### config.mk
export PLATFORM = asap7
export DESIGN_NAME = piso_serializer_8bit_flat
export DESIGN_NICKNAME = d
export VERILOG_FILES = /design/src/rtl/piso_serializer_8bit_pkg.sv /design/src/rtl/piso_serializer_8bit_if.sv /design/src/rtl/piso_serializer_8bit_counter_mod_n.sv /design/src/rtl/piso_serializer_8bit.sv /design/src/flat_wrapper.sv
export SDC_FILE = /design/constraint.sdc
export NUM_CORES = 1
export LEC_CHECK = 0
export ABC_AREA = 1
export ABC_CLOCK_PERIOD_IN_PS = 190
export BUFFER_PORTS_ARGS = -buffer_cell BUFx2_ASAP7_75t_R
export CORE_UTILIZATION = 56
export CORNER = BC
export CTS_BUF_LIST = BUFx4_ASAP7_75t_R
export DETAILED_ROUTE_END_ITERATION = 10
export GPL_ROUTABILITY_DRIVEN = 0
export MAX_ROUTING_LAYER = M5
export PLACE_DENSITY = 0.83
export SYNTH_ARGS = -nofsm -noshare
export SYNTH_HDL_FRONTEND = slang
export SYNTH_SLANG_ARGS = --single-unit
### constraint.sdc
# times in ps, capacitances in fF
create_clock -name clk -period 190 [get_ports clk]
set_input_delay 57 -clock clk [delete_from_list [all_inputs] [get_ports clk]]
set_output_delay 57 -clock clk [all_outputs]
set_load 0.5 [all_outputs]
### src/rtl/piso_serializer_8bit_pkg.sv
// Shared definitions for the parallel-in / serial-out serializer:
// FSM state encodings and the default word width.
`ifndef PISO_SERIALIZER_8BIT_PKG_SV
`define PISO_SERIALIZER_8BIT_PKG_SV

package piso_serializer_8bit_pkg;

    localparam int DEFAULT_WIDTH = 8;

    typedef enum logic {
        S_IDLE  = 1'b0,
        S_SHIFT = 1'b1
    } state_e;

endpackage

`endif

### src/rtl/piso_serializer_8bit_if.sv
// Parallel-load and serial-output handshake bundle of the serializer.
interface piso_serializer_8bit_if
    import piso_serializer_8bit_pkg::*;
#(
    parameter int WIDTH = DEFAULT_WIDTH
);

    // Both sides use strict valid/ready: a transfer happens on a rising edge
    // where valid and ready are both high; valid must not depend on ready, and
    // the data must stay stable while valid is high and ready is low.
    logic [WIDTH-1:0] din;
    logic             din_valid;
    logic             din_ready;
    logic             sout;
    logic             sout_valid;
    logic             sout_ready;

    modport master (
        output din,
        output din_valid,
        input  din_ready,
        input  sout,
        input  sout_valid,
        output sout_ready
    );

    modport slave (
        input  din,
        input  din_valid,
        output din_ready,
        output sout,
        output sout_valid,
        input  sout_ready
    );

endinterface

### src/rtl/piso_serializer_8bit_counter_mod_n.sv
// Modulo-N up counter with synchronous clear and a combinational last flag.
module counter_mod_n #(
    parameter int N = 8
) (
    input  logic                 clk,
    input  logic                 rst_n,
    input  logic                 clr,
    input  logic                 en,
    output logic [$clog2(N)-1:0] count,
    output logic                 last
);

    localparam int                 CW     = $clog2(N);
    localparam logic [CW-1:0]      LAST_V = CW'(N - 1);

    logic [CW-1:0] count_q, count_d;

    // Clear wins over enable so a reload on the final count restarts at zero.
    always_comb begin
        count_d = count_q;
        if (clr) begin
            count_d = '0;
        end else if (en) begin
            count_d = (count_q == LAST_V) ? '0 : count_q + 1'b1;
        end
    end

    always_ff @(posedge clk or negedge rst_n) begin
        if (!rst_n) begin
            count_q <= '0;
        end else begin
            count_q <= count_d;
        end
    end

    assign count = count_q;
    assign last  = (count_q == LAST_V);

endmodule

### src/rtl/piso_serializer_8bit.sv
// Parallel-in / serial-out serializer: loads a word from the mux datapath and
// shifts it out one bit per accepted cycle, with back-to-back reload.
module piso_serializer_8bit
    import piso_serializer_8bit_pkg::*;
#(
    parameter int WIDTH     = DEFAULT_WIDTH,
    parameter bit MSB_FIRST = 1'b1
) (
    input  logic                     clk,
    input  logic                     rst_n,
    piso_serializer_8bit_if.slave    bus,
    output logic                     busy,
    output logic                     done,
    output state_e                   dbg_state,
    output logic [$clog2(WIDTH)-1:0] dbg_bit_cnt
);

    localparam int CNT_W = $clog2(WIDTH);

    state_e           state_q, state_d;
    logic [WIDTH-1:0] shift_q, shift_d;
    logic             done_q, done_d;
    logic [CNT_W-1:0] bit_cnt;
    logic             cnt_clr, cnt_en, cnt_last;
    logic             in_shift, din_ready_w, load, accept, out_bit;
    logic [WIDTH-1:0] shifted;

    assign in_shift    = (state_q == S_SHIFT);
    // On the last bit a new word may enter only if that bit leaves this cycle.
    assign din_ready_w = !in_shift || (cnt_last && bus.sout_ready);
    assign load        = bus.din_valid && din_ready_w;
    assign accept      = in_shift && bus.sout_ready;
    assign out_bit     = MSB_FIRST ? shift_q[WIDTH-1] : shift_q[0];
    assign shifted     = MSB_FIRST ? {shift_q[WIDTH-2:0], 1'b0}
                                   : {1'b0, shift_q[WIDTH-1:1]};

    counter_mod_n #(
        .N (WIDTH)
    ) u_bit_cnt (
        .clk   (clk),
        .rst_n (rst_n),
        .clr   (cnt_clr),
        .en    (cnt_en),
        .count (bit_cnt),
        .last  (cnt_last)
    );

    always_comb begin
        state_d = state_q;
        shift_d = shift_q;
        done_d  = 1'b0;
        cnt_clr = 1'b0;
        cnt_en  = 1'b0;
        unique case (state_q)
            S_IDLE: begin
                if (load) begin
                    shift_d = bus.din;
                    cnt_clr = 1'b1;
                    state_d = S_SHIFT;
                end
            end
            S_SHIFT: begin
                if (accept) begin
                    shift_d = shifted;
                    cnt_en  = 1'b1;
                    if (cnt_last) begin
                        done_d = 1'b1;
                        if (load) begin
                            shift_d = bus.din;
                            cnt_clr = 1'b1;
                        end else begin
                            state_d = S_IDLE;
                        end
                    end
                end
            end
            default: state_d = S_IDLE;
        endcase
    end

    always_ff @(posedge clk or negedge rst_n) begin
        if (!rst_n) begin
            state_q <= S_IDLE;
            shift_q <= '0;
            done_q  <= 1'b0;
        end else begin
            state_q <= state_d;
            shift_q <= shift_d;
            done_q  <= done_d;
        end
    end

    assign bus.din_ready  = din_ready_w;
    assign bus.sout_valid = in_shift;
    assign bus.sout       = in_shift && out_bit;
    assign busy           = in_shift;
    assign done           = done_q;
    assign dbg_state      = state_q;
    assign dbg_bit_cnt    = bit_cnt;

endmodule

### src/flat_wrapper.sv
// flat-port wrapper written by rule: the top's interface ports become plain ports
module piso_serializer_8bit_flat import piso_serializer_8bit_pkg::*;
#(
    parameter int WIDTH     = DEFAULT_WIDTH,
    parameter bit MSB_FIRST = 1'b1
)
  (clk, rst_n, busy, done, dbg_state, dbg_bit_cnt, bus_din, bus_din_valid, bus_din_ready, bus_sout, bus_sout_valid, bus_sout_ready);
  piso_serializer_8bit_if #(.WIDTH(WIDTH)) bus_i ();
  input  logic clk;
  input  logic rst_n;
  output logic busy;
  output logic done;
  output state_e dbg_state;
  output logic [$clog2(WIDTH)-1:0] dbg_bit_cnt;
  input wire logic [$bits(bus_i.din)-1:0] bus_din;
  input wire logic [$bits(bus_i.din_valid)-1:0] bus_din_valid;
  output wire logic [$bits(bus_i.din_ready)-1:0] bus_din_ready;
  output wire logic [$bits(bus_i.sout)-1:0] bus_sout;
  output wire logic [$bits(bus_i.sout_valid)-1:0] bus_sout_valid;
  input wire logic [$bits(bus_i.sout_ready)-1:0] bus_sout_ready;
  assign bus_i.din = bus_din;
  assign bus_i.din_valid = bus_din_valid;
  assign bus_din_ready = bus_i.din_ready;
  assign bus_sout = bus_i.sout;
  assign bus_sout_valid = bus_i.sout_valid;
  assign bus_i.sout_ready = bus_sout_ready;
  piso_serializer_8bit #(.WIDTH(WIDTH), .MSB_FIRST(MSB_FIRST)) u_core (.clk(clk), .rst_n(rst_n), .bus(bus_i), .busy(busy), .done(done), .dbg_state(dbg_state), .dbg_bit_cnt(dbg_bit_cnt));
endmodule
# == Yosys cells after proc, flatten, opt, wreduce, memory -nomap -nowiden ==
# Cells that the tools add are included.
# op_classes
bitwise,1
reduce_logical,8
n_mux,20
n_eq_ne,3
addsub,1
# op_table
operator,n
8-bit two-way mux,4
8-bit one-hot mux with 2 select lines,1
1-bit two-way mux,10
3-bit two-way mux,3
1-bit logical AND,4
1-bit one-hot mux with 2 select lines,2
3-bit by 1-bit adder with 3-bit output (second input constant),1
3-bit == test (second input constant),1
2-bit by 1-bit inequality test with 1-bit output (second input constant),1
2-bit inequality test (second input constant),1
2-bit AND reduction,1
2-bit nonzero test,1
1-bit logical NOT,1
1-bit logical OR,1
1-bit NOT,1
# word_totals
out_inout_bits,9
register_bits,13
word_cells,37

# == Longest topological paths before layout ==
# Gate-level depths: netlist of run 1.
# logic_depth
word_depth,9
ltp_mapped,7

# == Cells and area by module ==
# Synthesis of run 1 repeated with hierarchy kept, for this count alone.
# hier_totals
cells_unflattened,90
area_unflattened_um2,12.510
# modules_own_cells
module,n_inst,area_each_um2,seq_area_each_um2,cells_per_inst
piso_serializer_8bit,1,9.783,3.791,69
counter_mod_n,1,2.726,1.137,21

# == Worst setup path after synthesis of run 1 ==
# No wires, ideal clock.
# synth_path
kind,reg-to-reg
from,"reg u_core.state_q, in the netlist u_core.bus.sout_valid"
to,reg u_core.shift_q[6]
path_slack_ps,11.7
stages_incl_launch_ff,6
n_path_buf,1
setup_ps,15.0
arrival_time_ps,163.3
cell_sequence,DFFASRHQNx1 -> NAND2x2 -> OAI21x1 -> BUFx6f -> AND2x2 -> AOI21x1
# synth_via
elab_chain_len,7
# synth_rtl
item,line_no,source
start: declaration,piso_serializer_8bit.sv:20,"state_e state_q, state_d;"
start signal: assignment,piso_serializer_8bit.sv:87,state_q <= state_d;
1-bit logical NOT,piso_serializer_8bit.sv:30,assign din_ready_w = !in_shift || (cnt_last && bus.sout_ready);
1-bit logical OR,piso_serializer_8bit.sv:30,
1-bit logical AND,piso_serializer_8bit.sv:31,assign load = bus.din_valid && din_ready_w;
8-bit two-way mux,piso_serializer_8bit.sv:68,if (load) begin
8-bit two-way mux,piso_serializer_8bit.sv:66,if (cnt_last) begin
8-bit two-way mux,piso_serializer_8bit.sv:63,if (accept) begin
8-bit one-hot mux with 2 select lines,piso_serializer_8bit.sv:54,unique case (state_q)
end signal: assignment,piso_serializer_8bit.sv:88,shift_q <= shift_d;
end: declaration,piso_serializer_8bit.sv:21,"logic [WIDTH-1:0] shift_q, shift_d;"
# Several ways; a longest one is shown, not always the timed one. The select of a mux whose other input is x is not followed.
# A chain may end at the register's enable or synchronous reset.

# == Worst setup path after layout of run 1 ==
# layout_path
from,"reg u_core.u_bit_cnt.count_q[0], in the netlist u_core.u_bit_cnt.count[0]"
to,out bus_din_ready
# layout_via
elab_chain_len,3
# layout_rtl
item,line_no,source
start: declaration,piso_serializer_8bit_counter_mod_n.sv:16,"logic [CW-1:0] count_q, count_d;"
start signal: assignment,piso_serializer_8bit_counter_mod_n.sv:32,count_q <= count_d;
3-bit == test,piso_serializer_8bit_counter_mod_n.sv:37,assign last = (count_q == LAST_V);
1-bit logical AND,piso_serializer_8bit.sv:30,
1-bit logical OR,piso_serializer_8bit.sv:30,
end: declaration,flat_wrapper.sv:17,output wire logic [$bits(bus_i.din_ready)-1:0] bus_din_ready;
# Every way passes these cells.

==> key figures, run 1 <==
Timing
  • Fin Clk Skew: between 1.5 and 2 ps
  • Final Hold Vio Count: 0
  • Relative slew margins: a little under nine tenths
  • Slew Viols, Final: 0
  • Slew @ Worst Pin: approximately 44 ps
  • Setup TNS: -0.777 ps
  • Final setup fails: 1
  • Fin crit share: 100%
  • RSZ-0062 raised after global routing: true
  • FMAX: roughly 5200 MHz
  • Period minus WS final: roughly 190 ps
  • Post-route setup slack: -0.777 ps

Placed design
  • Area of placed instances: between 15 and 20 µm²
  • Detail Placement HPWL: approximately 170 µm
  • PortBufs: 20
  • Placed cell count: ~150

Power and ir drop
  • PD cells: ~35,000 mW/mm²
  • VDD IR max: around 12,000 µV
  • Power, Total: about 0.58 mW
  • Leakage power: approximately 9 nW

Final layout
  • Most common cell after layout, fill and taps aside: BUFx2
  • Final Non-Filler Cells: 160
  • Area occupied by multi-input gates: 5.69 µm²
  • Fraction of layout cells with a size suffix above 1: about 45%
  • Most frequent cells in the layout: BUFx2 (18), AOI21x1 (15), BUFx3 (15)
  • Post-layout util: 82.4%
  • Ant diodes: 0
  • Post-layout instance area: approximately 16 µm²
  • Final #Nets: about 140
  • Layout overhead on the synthesized area: 34.9%
  • Fillers: 86
  • FF/Latch Area: roughly 4.9 µm²

Global route
  • M4 usage: around 2.8%
  • M3 Usage GRT: between 10% and 20%
  • Vias in the first global route: around 880
  • GRT Total Usage: 8.73%
  • Largest net degree at the start of global routing: 14
  • Most Crowded Layer GR: M3
  • Grt ovf: 0
  • M2 track demand over resource: 12.9%
  • Wire length of the first global-routing pass: between 300 and 400 µm

Clock tree
  • Post-CTS Hold Fix Bufs: 0
  • Worst-Skew Late Latency: 37 ps
  • Total CTS buffers: 3
  • H-tree depth: 1
  • CTS tree: built
  • Clock slew at reported path FFs: between 10 and 15 ps
  • Clock Tree Root: BUFx4
  • Longest Clk Path Bufs: 2
  • Sinks on Clock Net: 13

Synth
  • Mapped cell area: roughly 12 µm²
  • FF+latch count, synth: 13
  • Cell count after synthesis: 81
  • Synth Warn #: 1
  • Yosys cell types: 18
  • Area contributors post-synth: DFFASRHQNx1 (41%), AOI21x1 (14%), NAND3x1 (9.3%)
  • Area share of the largest cell type after synthesis: 40.7%
  • Post-synthesis sequential area ratio: roughly two fifths
  • Area leader, netlist: DFFASRHQNx1
  • Syn Area/Cell: around 0.15 µm²

Worst setup path
  • Critical path class: flip-flop to primary output
  • Setup crit start kind: flip-flop
  • Critical Path Fanout Max: 3
  • CP Capture Type: primary output
  • WP data required: between 100 and 150 ps
  • Critical path arrival: ~130 ps

Run status
  • Failing checks: negative setup slack
  • Status: finished with violations

Route
  • Routed vias: between 800 and 900
  • Via density: around 5.5
  • Initial DRC Count: 21
  • DR pass1 iterations: 2
  • Post-route ant nets: 0
  • # DRC: 0
  • Avg WL per Cell: roughly 1.4 µm
  • Routed Wire Length: 218 µm

Floorplanning
  • Initial Util: about three fifths
  • IO Count: 21
  • Die Wd: approximately 6.6 µm
  • Placeable Area: 19.8 µm²
  • Die H: about 6.6 µm
  • DIE AREA: about 44 µm²
  • FP Rows: 16

Hold path
  • Hold/Removal Path Class: input port to async pin

Flow run
  • Max Cap Violations: 0
sequential cells by signal, summed over array words and instances, names as in the netlist:
| register | cells |
|---|---|
| u_core.shift_q | 8 |
| u_core.u_bit_cnt.count | 3 |
| u_core.bus.sout_valid | 1 |
| u_core.done | 1 |
kinds of logic after synthesis:
kind of cell	Yosys count	synth area share, %
AOI/OAI and AO/OA	21	20.7
buffers and inverters	19	11.9
DFF	13	40.7
other	1	0.361
and+or+nand+nor	27	26.3
worst paths after layout:
check,to,slack [ps],depth (start not counted),from
hold reg to reg,u_core.shift_q[0],40,1,u_core.shift_q[0]
min in group clk,u_core.shift_q[0],35,3,bus_din[0]
setup reg to reg,u_core.u_bit_cnt.count[1],11,8,u_core.bus.sout_valid
hold / removal,u_core.shift_q[6],23,1,rst_n
setup / recovery,bus_din_ready,-0.8,4,u_core.u_bit_cnt.count[0]
max in group asynchronous,u_core.shift_q[1],158,1,rst_n
report_power, final:
part | switching (mW) | leakage [nW] | internal [mW] | total, mW
clock | 0.0342 | 0.304 | 0.0501 | 0.0843
sequential | 0.0281 | 1.54 | 0.160 | 0.188
combinational | 0.159 | 7.17 | 0.144 | 0.303
layout make-up:
type / instances / share of cell area, %
Clock buffer: 4 / 2.50
Tie cell: 13 / 3.48
Tap cell: 32 / 5.71
Multi-Input combinational cell: 48 / 34.8
Sequential cell: 13 / 30.2
Timing Repair Buffer: 35 / 17.9
Inverter: 15 / 5.45
cells in the mapped netlist:
cell / count
BUFx2: 2
INVx3: 3
TIEHIx1: 1
NOR2x1: 2
NAND3x1: 7
BUFx6f: 1
BUFx12f: 1
INVx1: 11
AOI21x1: 15
NAND2x1: 4
AND2x2: 8
OA22x2: 1
INVx11: 1
AND4x1: 1
DFFASRHQNx1: 13
NAND2x2: 5
OAI22x1: 1
OAI21x1: 4
timing repair:
item                                    in CTS  in global routing
endpoints found under the hold margin        0                  0
setup buffers                                5                  3
resized for setup                            4                  2
endpoints found under the setup margin       1                  2
pin swaps                                    2                  2
stage by stage:
stage / worst slack (ps) / hold slack [ps]
floorplan: 11.7 / 38.0
global placement: 15.0 / 39.3
detailed placement: 13.5 / 39.6
CTS: -8.62 / 23.8
global route: -4.35 / 23.4
finish: -0.777 / 22.7
layer usage:
| metal | vias to the layer above | part of all wire (%) | wire, µm |
|---|---|---|---|
| M5 | 0 | 4.6 | 10 |
| M3 | 60 | 51 | 111 |
| M6 | 0 | 0 | 0 |
| M7 | - | 0 | 0 |
| M4 | 12 | 12 | 26 |
| M2 | 480 | 32 | 70 |
| M1 | 335 | - | - |
worst max-delay path, cell delays in order (launching register included):
cell	delay [ps]
DFFASRHQNx1	49
INVx3	10
NAND2x2	7
OAI21x1	14
BUFx3	15
Note: power is estimated with default switching activity, not from simulation.
==> run 2, diff against run 1 <==
--- a/config.mk
+++ b/config.mk
@@ -5,16 +5,15 @@
 export SDC_FILE = /design/constraint.sdc
 export NUM_CORES = 1
 export LEC_CHECK = 0
-export ABC_AREA = 1
 export ABC_CLOCK_PERIOD_IN_PS = 190
 export BUFFER_PORTS_ARGS = -buffer_cell BUFx2_ASAP7_75t_R
-export CORE_UTILIZATION = 56
+export CORE_UTILIZATION = 55
 export CORNER = BC
 export CTS_BUF_LIST = BUFx4_ASAP7_75t_R
 export DETAILED_ROUTE_END_ITERATION = 10
 export GPL_ROUTABILITY_DRIVEN = 0
 export MAX_ROUTING_LAYER = M5
-export PLACE_DENSITY = 0.83
+export PLACE_DENSITY = 0.82
 export SYNTH_ARGS = -nofsm -noshare
 export SYNTH_HDL_FRONTEND = slang
 export SYNTH_SLANG_ARGS = --single-unit
==> run 2 against run 1 <==
Effect of this change:
- die area fell by 3.1%
- design area fell by 9.9%
- the flow still finishes with violations (negative setup slack)
- sequential cell count did not move
- critical path depth fell by 1
- critical endpoint unchanged
- clock power fell by 1%
- register-to-register slack got worse by 5 ps
- non-clock buffer count fell by 5
- total power fell by 24%
==> key figures, run 2 <==
Run status
  • Status: finished with violations
  • Failing checks: negative setup slack

Worst setup path
  • Critical Path Fanout Max: 3 (unchanged)
  • Critical path's largest stage delay: 53 ps (+4 ps)
  • Top cell family by delay on the critical path: flip-flops
  • Cell chain of the critical path: OR4x1 -> NAND2x1 -> BUFx3
  • WP data required: 133 ps (about the same)
  • Setup crit start kind: flip-flop
  • Slowest CP cell: DFFASRHQNx1
  • Crit path buffers/inverters: 1 (-1)
  • Critical path arrival: 150 ps (+16 ps)
  • Critical path class: flip-flop to primary output
  • CP Capture Type: primary output

Synth
  • Mapped cell area: 11.4 µm² (-6.1%)
  • Post-synthesis sequential area ratio: 43.4% (+2.7 points)
  • Xor/xnor cell area share of the yosys netlist: 0% (unchanged)
  • Cell count after synthesis: 75 (-7.4%)
  • Syn Area/Cell: 0.151 µm² (+1.4%)
  • Area contributors post-synth: DFFASRHQNx1 (43%), OAI22x1 (9.0%), OA21x2 (6.3%)
  • Largest family of logic cells by synthesized area: compound AO/OA/AOI/OAI gates
  • Area leader, netlist: DFFASRHQNx1
  • Simple-gate portion of the synthesized area: 15.8% (-10 points)
  • Count leader, synth: DFFASRHQNx1
  • Yosys cell types: 23 (+5)
  • Adder-Cell Fraction of Synth Area: 0% (unchanged)
  • Synth Warn #: 1 (unchanged)
  • Post-synth top cells: DFFASRHQNx1 (13), AO21x1 (7), OA21x2 (7), OAI22x1 (7), OR3x1 (7)
  • Asr flop ratio synth: 100% (unchanged)
  • FF+latch count, synth: 13 (unchanged)
  • Area share of the largest cell type after synthesis: 43.4% (+2.7 points)
  • Post-synthesis compound-gate area fraction: 28.2% (+7.5 points)
  • Ys flop type: DFFASRHQNx1

Floorplanning
  • Initial Util: 58.7% (-2.4 points)
  • Placeable Area: 19.4 µm² (-2.4%)
  • DIE AREA: 42.8 µm² (-3.1%)
  • FP Rows: 16 (unchanged)
  • Die H: 6.54 µm (-1.6%)
  • IO Count: 21 (unchanged)
  • Die Wd: 6.54 µm (-1.6%)

Final layout
  • Ant diodes: 0 (unchanged)
  • Final #Nets: 127 (-9.9%)
  • Max FFs per register: 8 (unchanged)
  • Layout overhead on the synthesized area: 29.5%
  • Most common cell after layout, fill and taps aside: BUFx2
  • Post-layout util: 76.0% (-6.4 points)
  • Post-layout instance area: 14.7 µm² (-9.9%)
  • Biggest register: u_core.shift_q
  • Fraction of layout cells with a size suffix above 1: 47.4% (+2.8 points)
  • Fillers: 103 (+20%)
  • Most frequent cells in the layout: BUFx2 (19), DFFASRHQNx1 (13), TIEHIx1 (13)

Flow run
  • Max Cap Violations: 0 (unchanged)

Global route
  • Wire length of the first global-routing pass: 346 µm (-6.0%)
  • GRT Total Usage: 8.51% (-0.22 points)
  • Largest net degree at the start of global routing: 17 (+3)
  • Vias in the first global route: 809 (-7.5%)
  • Grt ovf: 0 (unchanged)

Power and ir drop
  • VDD IR max: 7690 µV (-35%)
  • Power, Total: 0.435 mW (-24%)
  • Leakage power: 7.69 nW (-15%)
  • PD cells: 29,600 mW/mm² (-16%)

Clock tree
  • Longest Clk Path Bufs: 2 (unchanged)
  • Post-CTS Hold Fix Bufs: 0 (unchanged)
  • H-tree depth: 1 (unchanged)
  • Worst-Skew Late Latency: 36 ps (about the same)
  • Clock Tree Root: BUFx4
  • CTS tree: built
  • Clock slew at reported path FFs: 13 ps (about the same)
  • Sinks on Clock Net: 13 (unchanged)
  • Total CTS buffers: 3 (unchanged)

Timing
  • FMAX: 4830 MHz (-7.9%)
  • Fin Clk Skew: 1.33 ps (-0.259 ps)
  • Worst hold slack: 22.9 ps (+0.229 ps)
  • Post-route setup slack: -17.2 ps (-16.4 ps)
  • Final Hold Vio Count: 0 (unchanged)
  • Fin crit share: 109% (+8.7 points)
  • Slew Viols, Final: 0 (unchanged)
  • Slew @ Worst Pin: 62.0 ps (+17.8 ps)
  • RSZ-0062 raised after global routing: true
  • Relative slew margins: 80.6% (-5.6 points)
  • Final setup fails: 2 (+1)
  • Period minus WS final: 207 ps (+16.4 ps)

Route
  • Via density: 5.94 (+7.1%)
  • Routed vias: 867 (-2.3%)
  • DR pass1 iterations: 4 (+2)
  • # DRC: 0 (unchanged)
  • Routed Wire Length: 217 µm (-0.46%)
  • Post-route ant nets: 0 (unchanged)
  • Avg WL per Cell: 1.49 µm (+9.1%)
  • Initial DRC Count: 12 (-43%)

Placed design
  • PortBufs: 20 (unchanged)
  • Detail Placement HPWL: 160 µm (-5.0%)
  • Worst slack, placed: -0.0683 ps (-13.6 ps)
  • Area of placed instances: 13.8 µm² (-8.2%)

Hold path
  • Hold/Removal Path Class: input port to async pin
run 2: worst paths after layout:
path / startpoint / end / slack [ps] / depth (start not counted)
worst max-delay path: u_core.u_bit_cnt.count[0] / bus_din_ready / -17 / 3
worst min-delay path: rst_n / u_core.bus.sout_valid / 23 / 1
worst max register to register: u_core.bus.sout_valid / u_core.shift_q[6] / 6 / 6
worst min register to register: u_core.shift_q[0] / u_core.shift_q[0] / 48 / 2
max in group asynchronous: rst_n / u_core.u_bit_cnt.count[0] / 158 / 1
min in group clk: bus_din[0] / u_core.shift_q[0] / 35 / 2
run 2: timing repair:
item,CTS,global route
gates resized for setup,1,1
endpoints found under the setup margin,5,5
setup buffers,2,3
pin swaps,0,1
run 2: per-layer routing:
metal	GRT usage, %	part of all wire, %	wire length [µm]	up-vias
M7	-	0	0	-
M6	-	0	0	0
M5	2.97	6.0	13	0
M4	2.10	7.8	17	16
M3	12.4	47	103	55
M2	14.5	38	83	468
M1	-	-	-	328
run 2: logic make-up (layout without fill, tap and decap cells):
group / count (synthesis) / in the layout
AO/OA/AOI/OAI: 29 / 29
buffers and inverters: 15 / 42
flip-flops: 13 / 13
other: 1 / 13
AND/OR/NAND/NOR: 17 / 17
run 2: cell type report:
class                           instances  area, µm²  area share (%)
Tie cell                               13      0.569            3.87
Clock buffer                            4      0.408            2.78
Tap cell                               32      0.933            6.34
Sequential cell                        13       4.93            33.5
Inverter                                8      0.467            3.17
Timing Repair Buffer                   30       2.41            16.4
Multi-Input combinational cell         46       5.00            34.0
run 2: report_power, final:
group / total, mW / switching, mW / internal, mW
Combinational: 0.183 / 0.0833 / 0.100
Sequential: 0.169 / 0.0316 / 0.137
Clock: 0.0833 / 0.0332 / 0.0501
run 2: worst reg2reg max path: stages (launching register included):
cell	delay, ps
DFFASRHQNx1	53
BUFx3	20
BUFx3	12
AND2x4	12
AO21x2	39
OAI22x1	19
AO21x2	15
run 2: through the flow:
step / TNS [ps] / cells
3_5_place_dp: -0.0683 / 137
2_1_floorplan: 0 / 87
3_3_place_gp: 0 / 137
5_1_grt: -36.1 / 146
4_1_cts: -27.7 / 143
6_report: -29.7 / 146
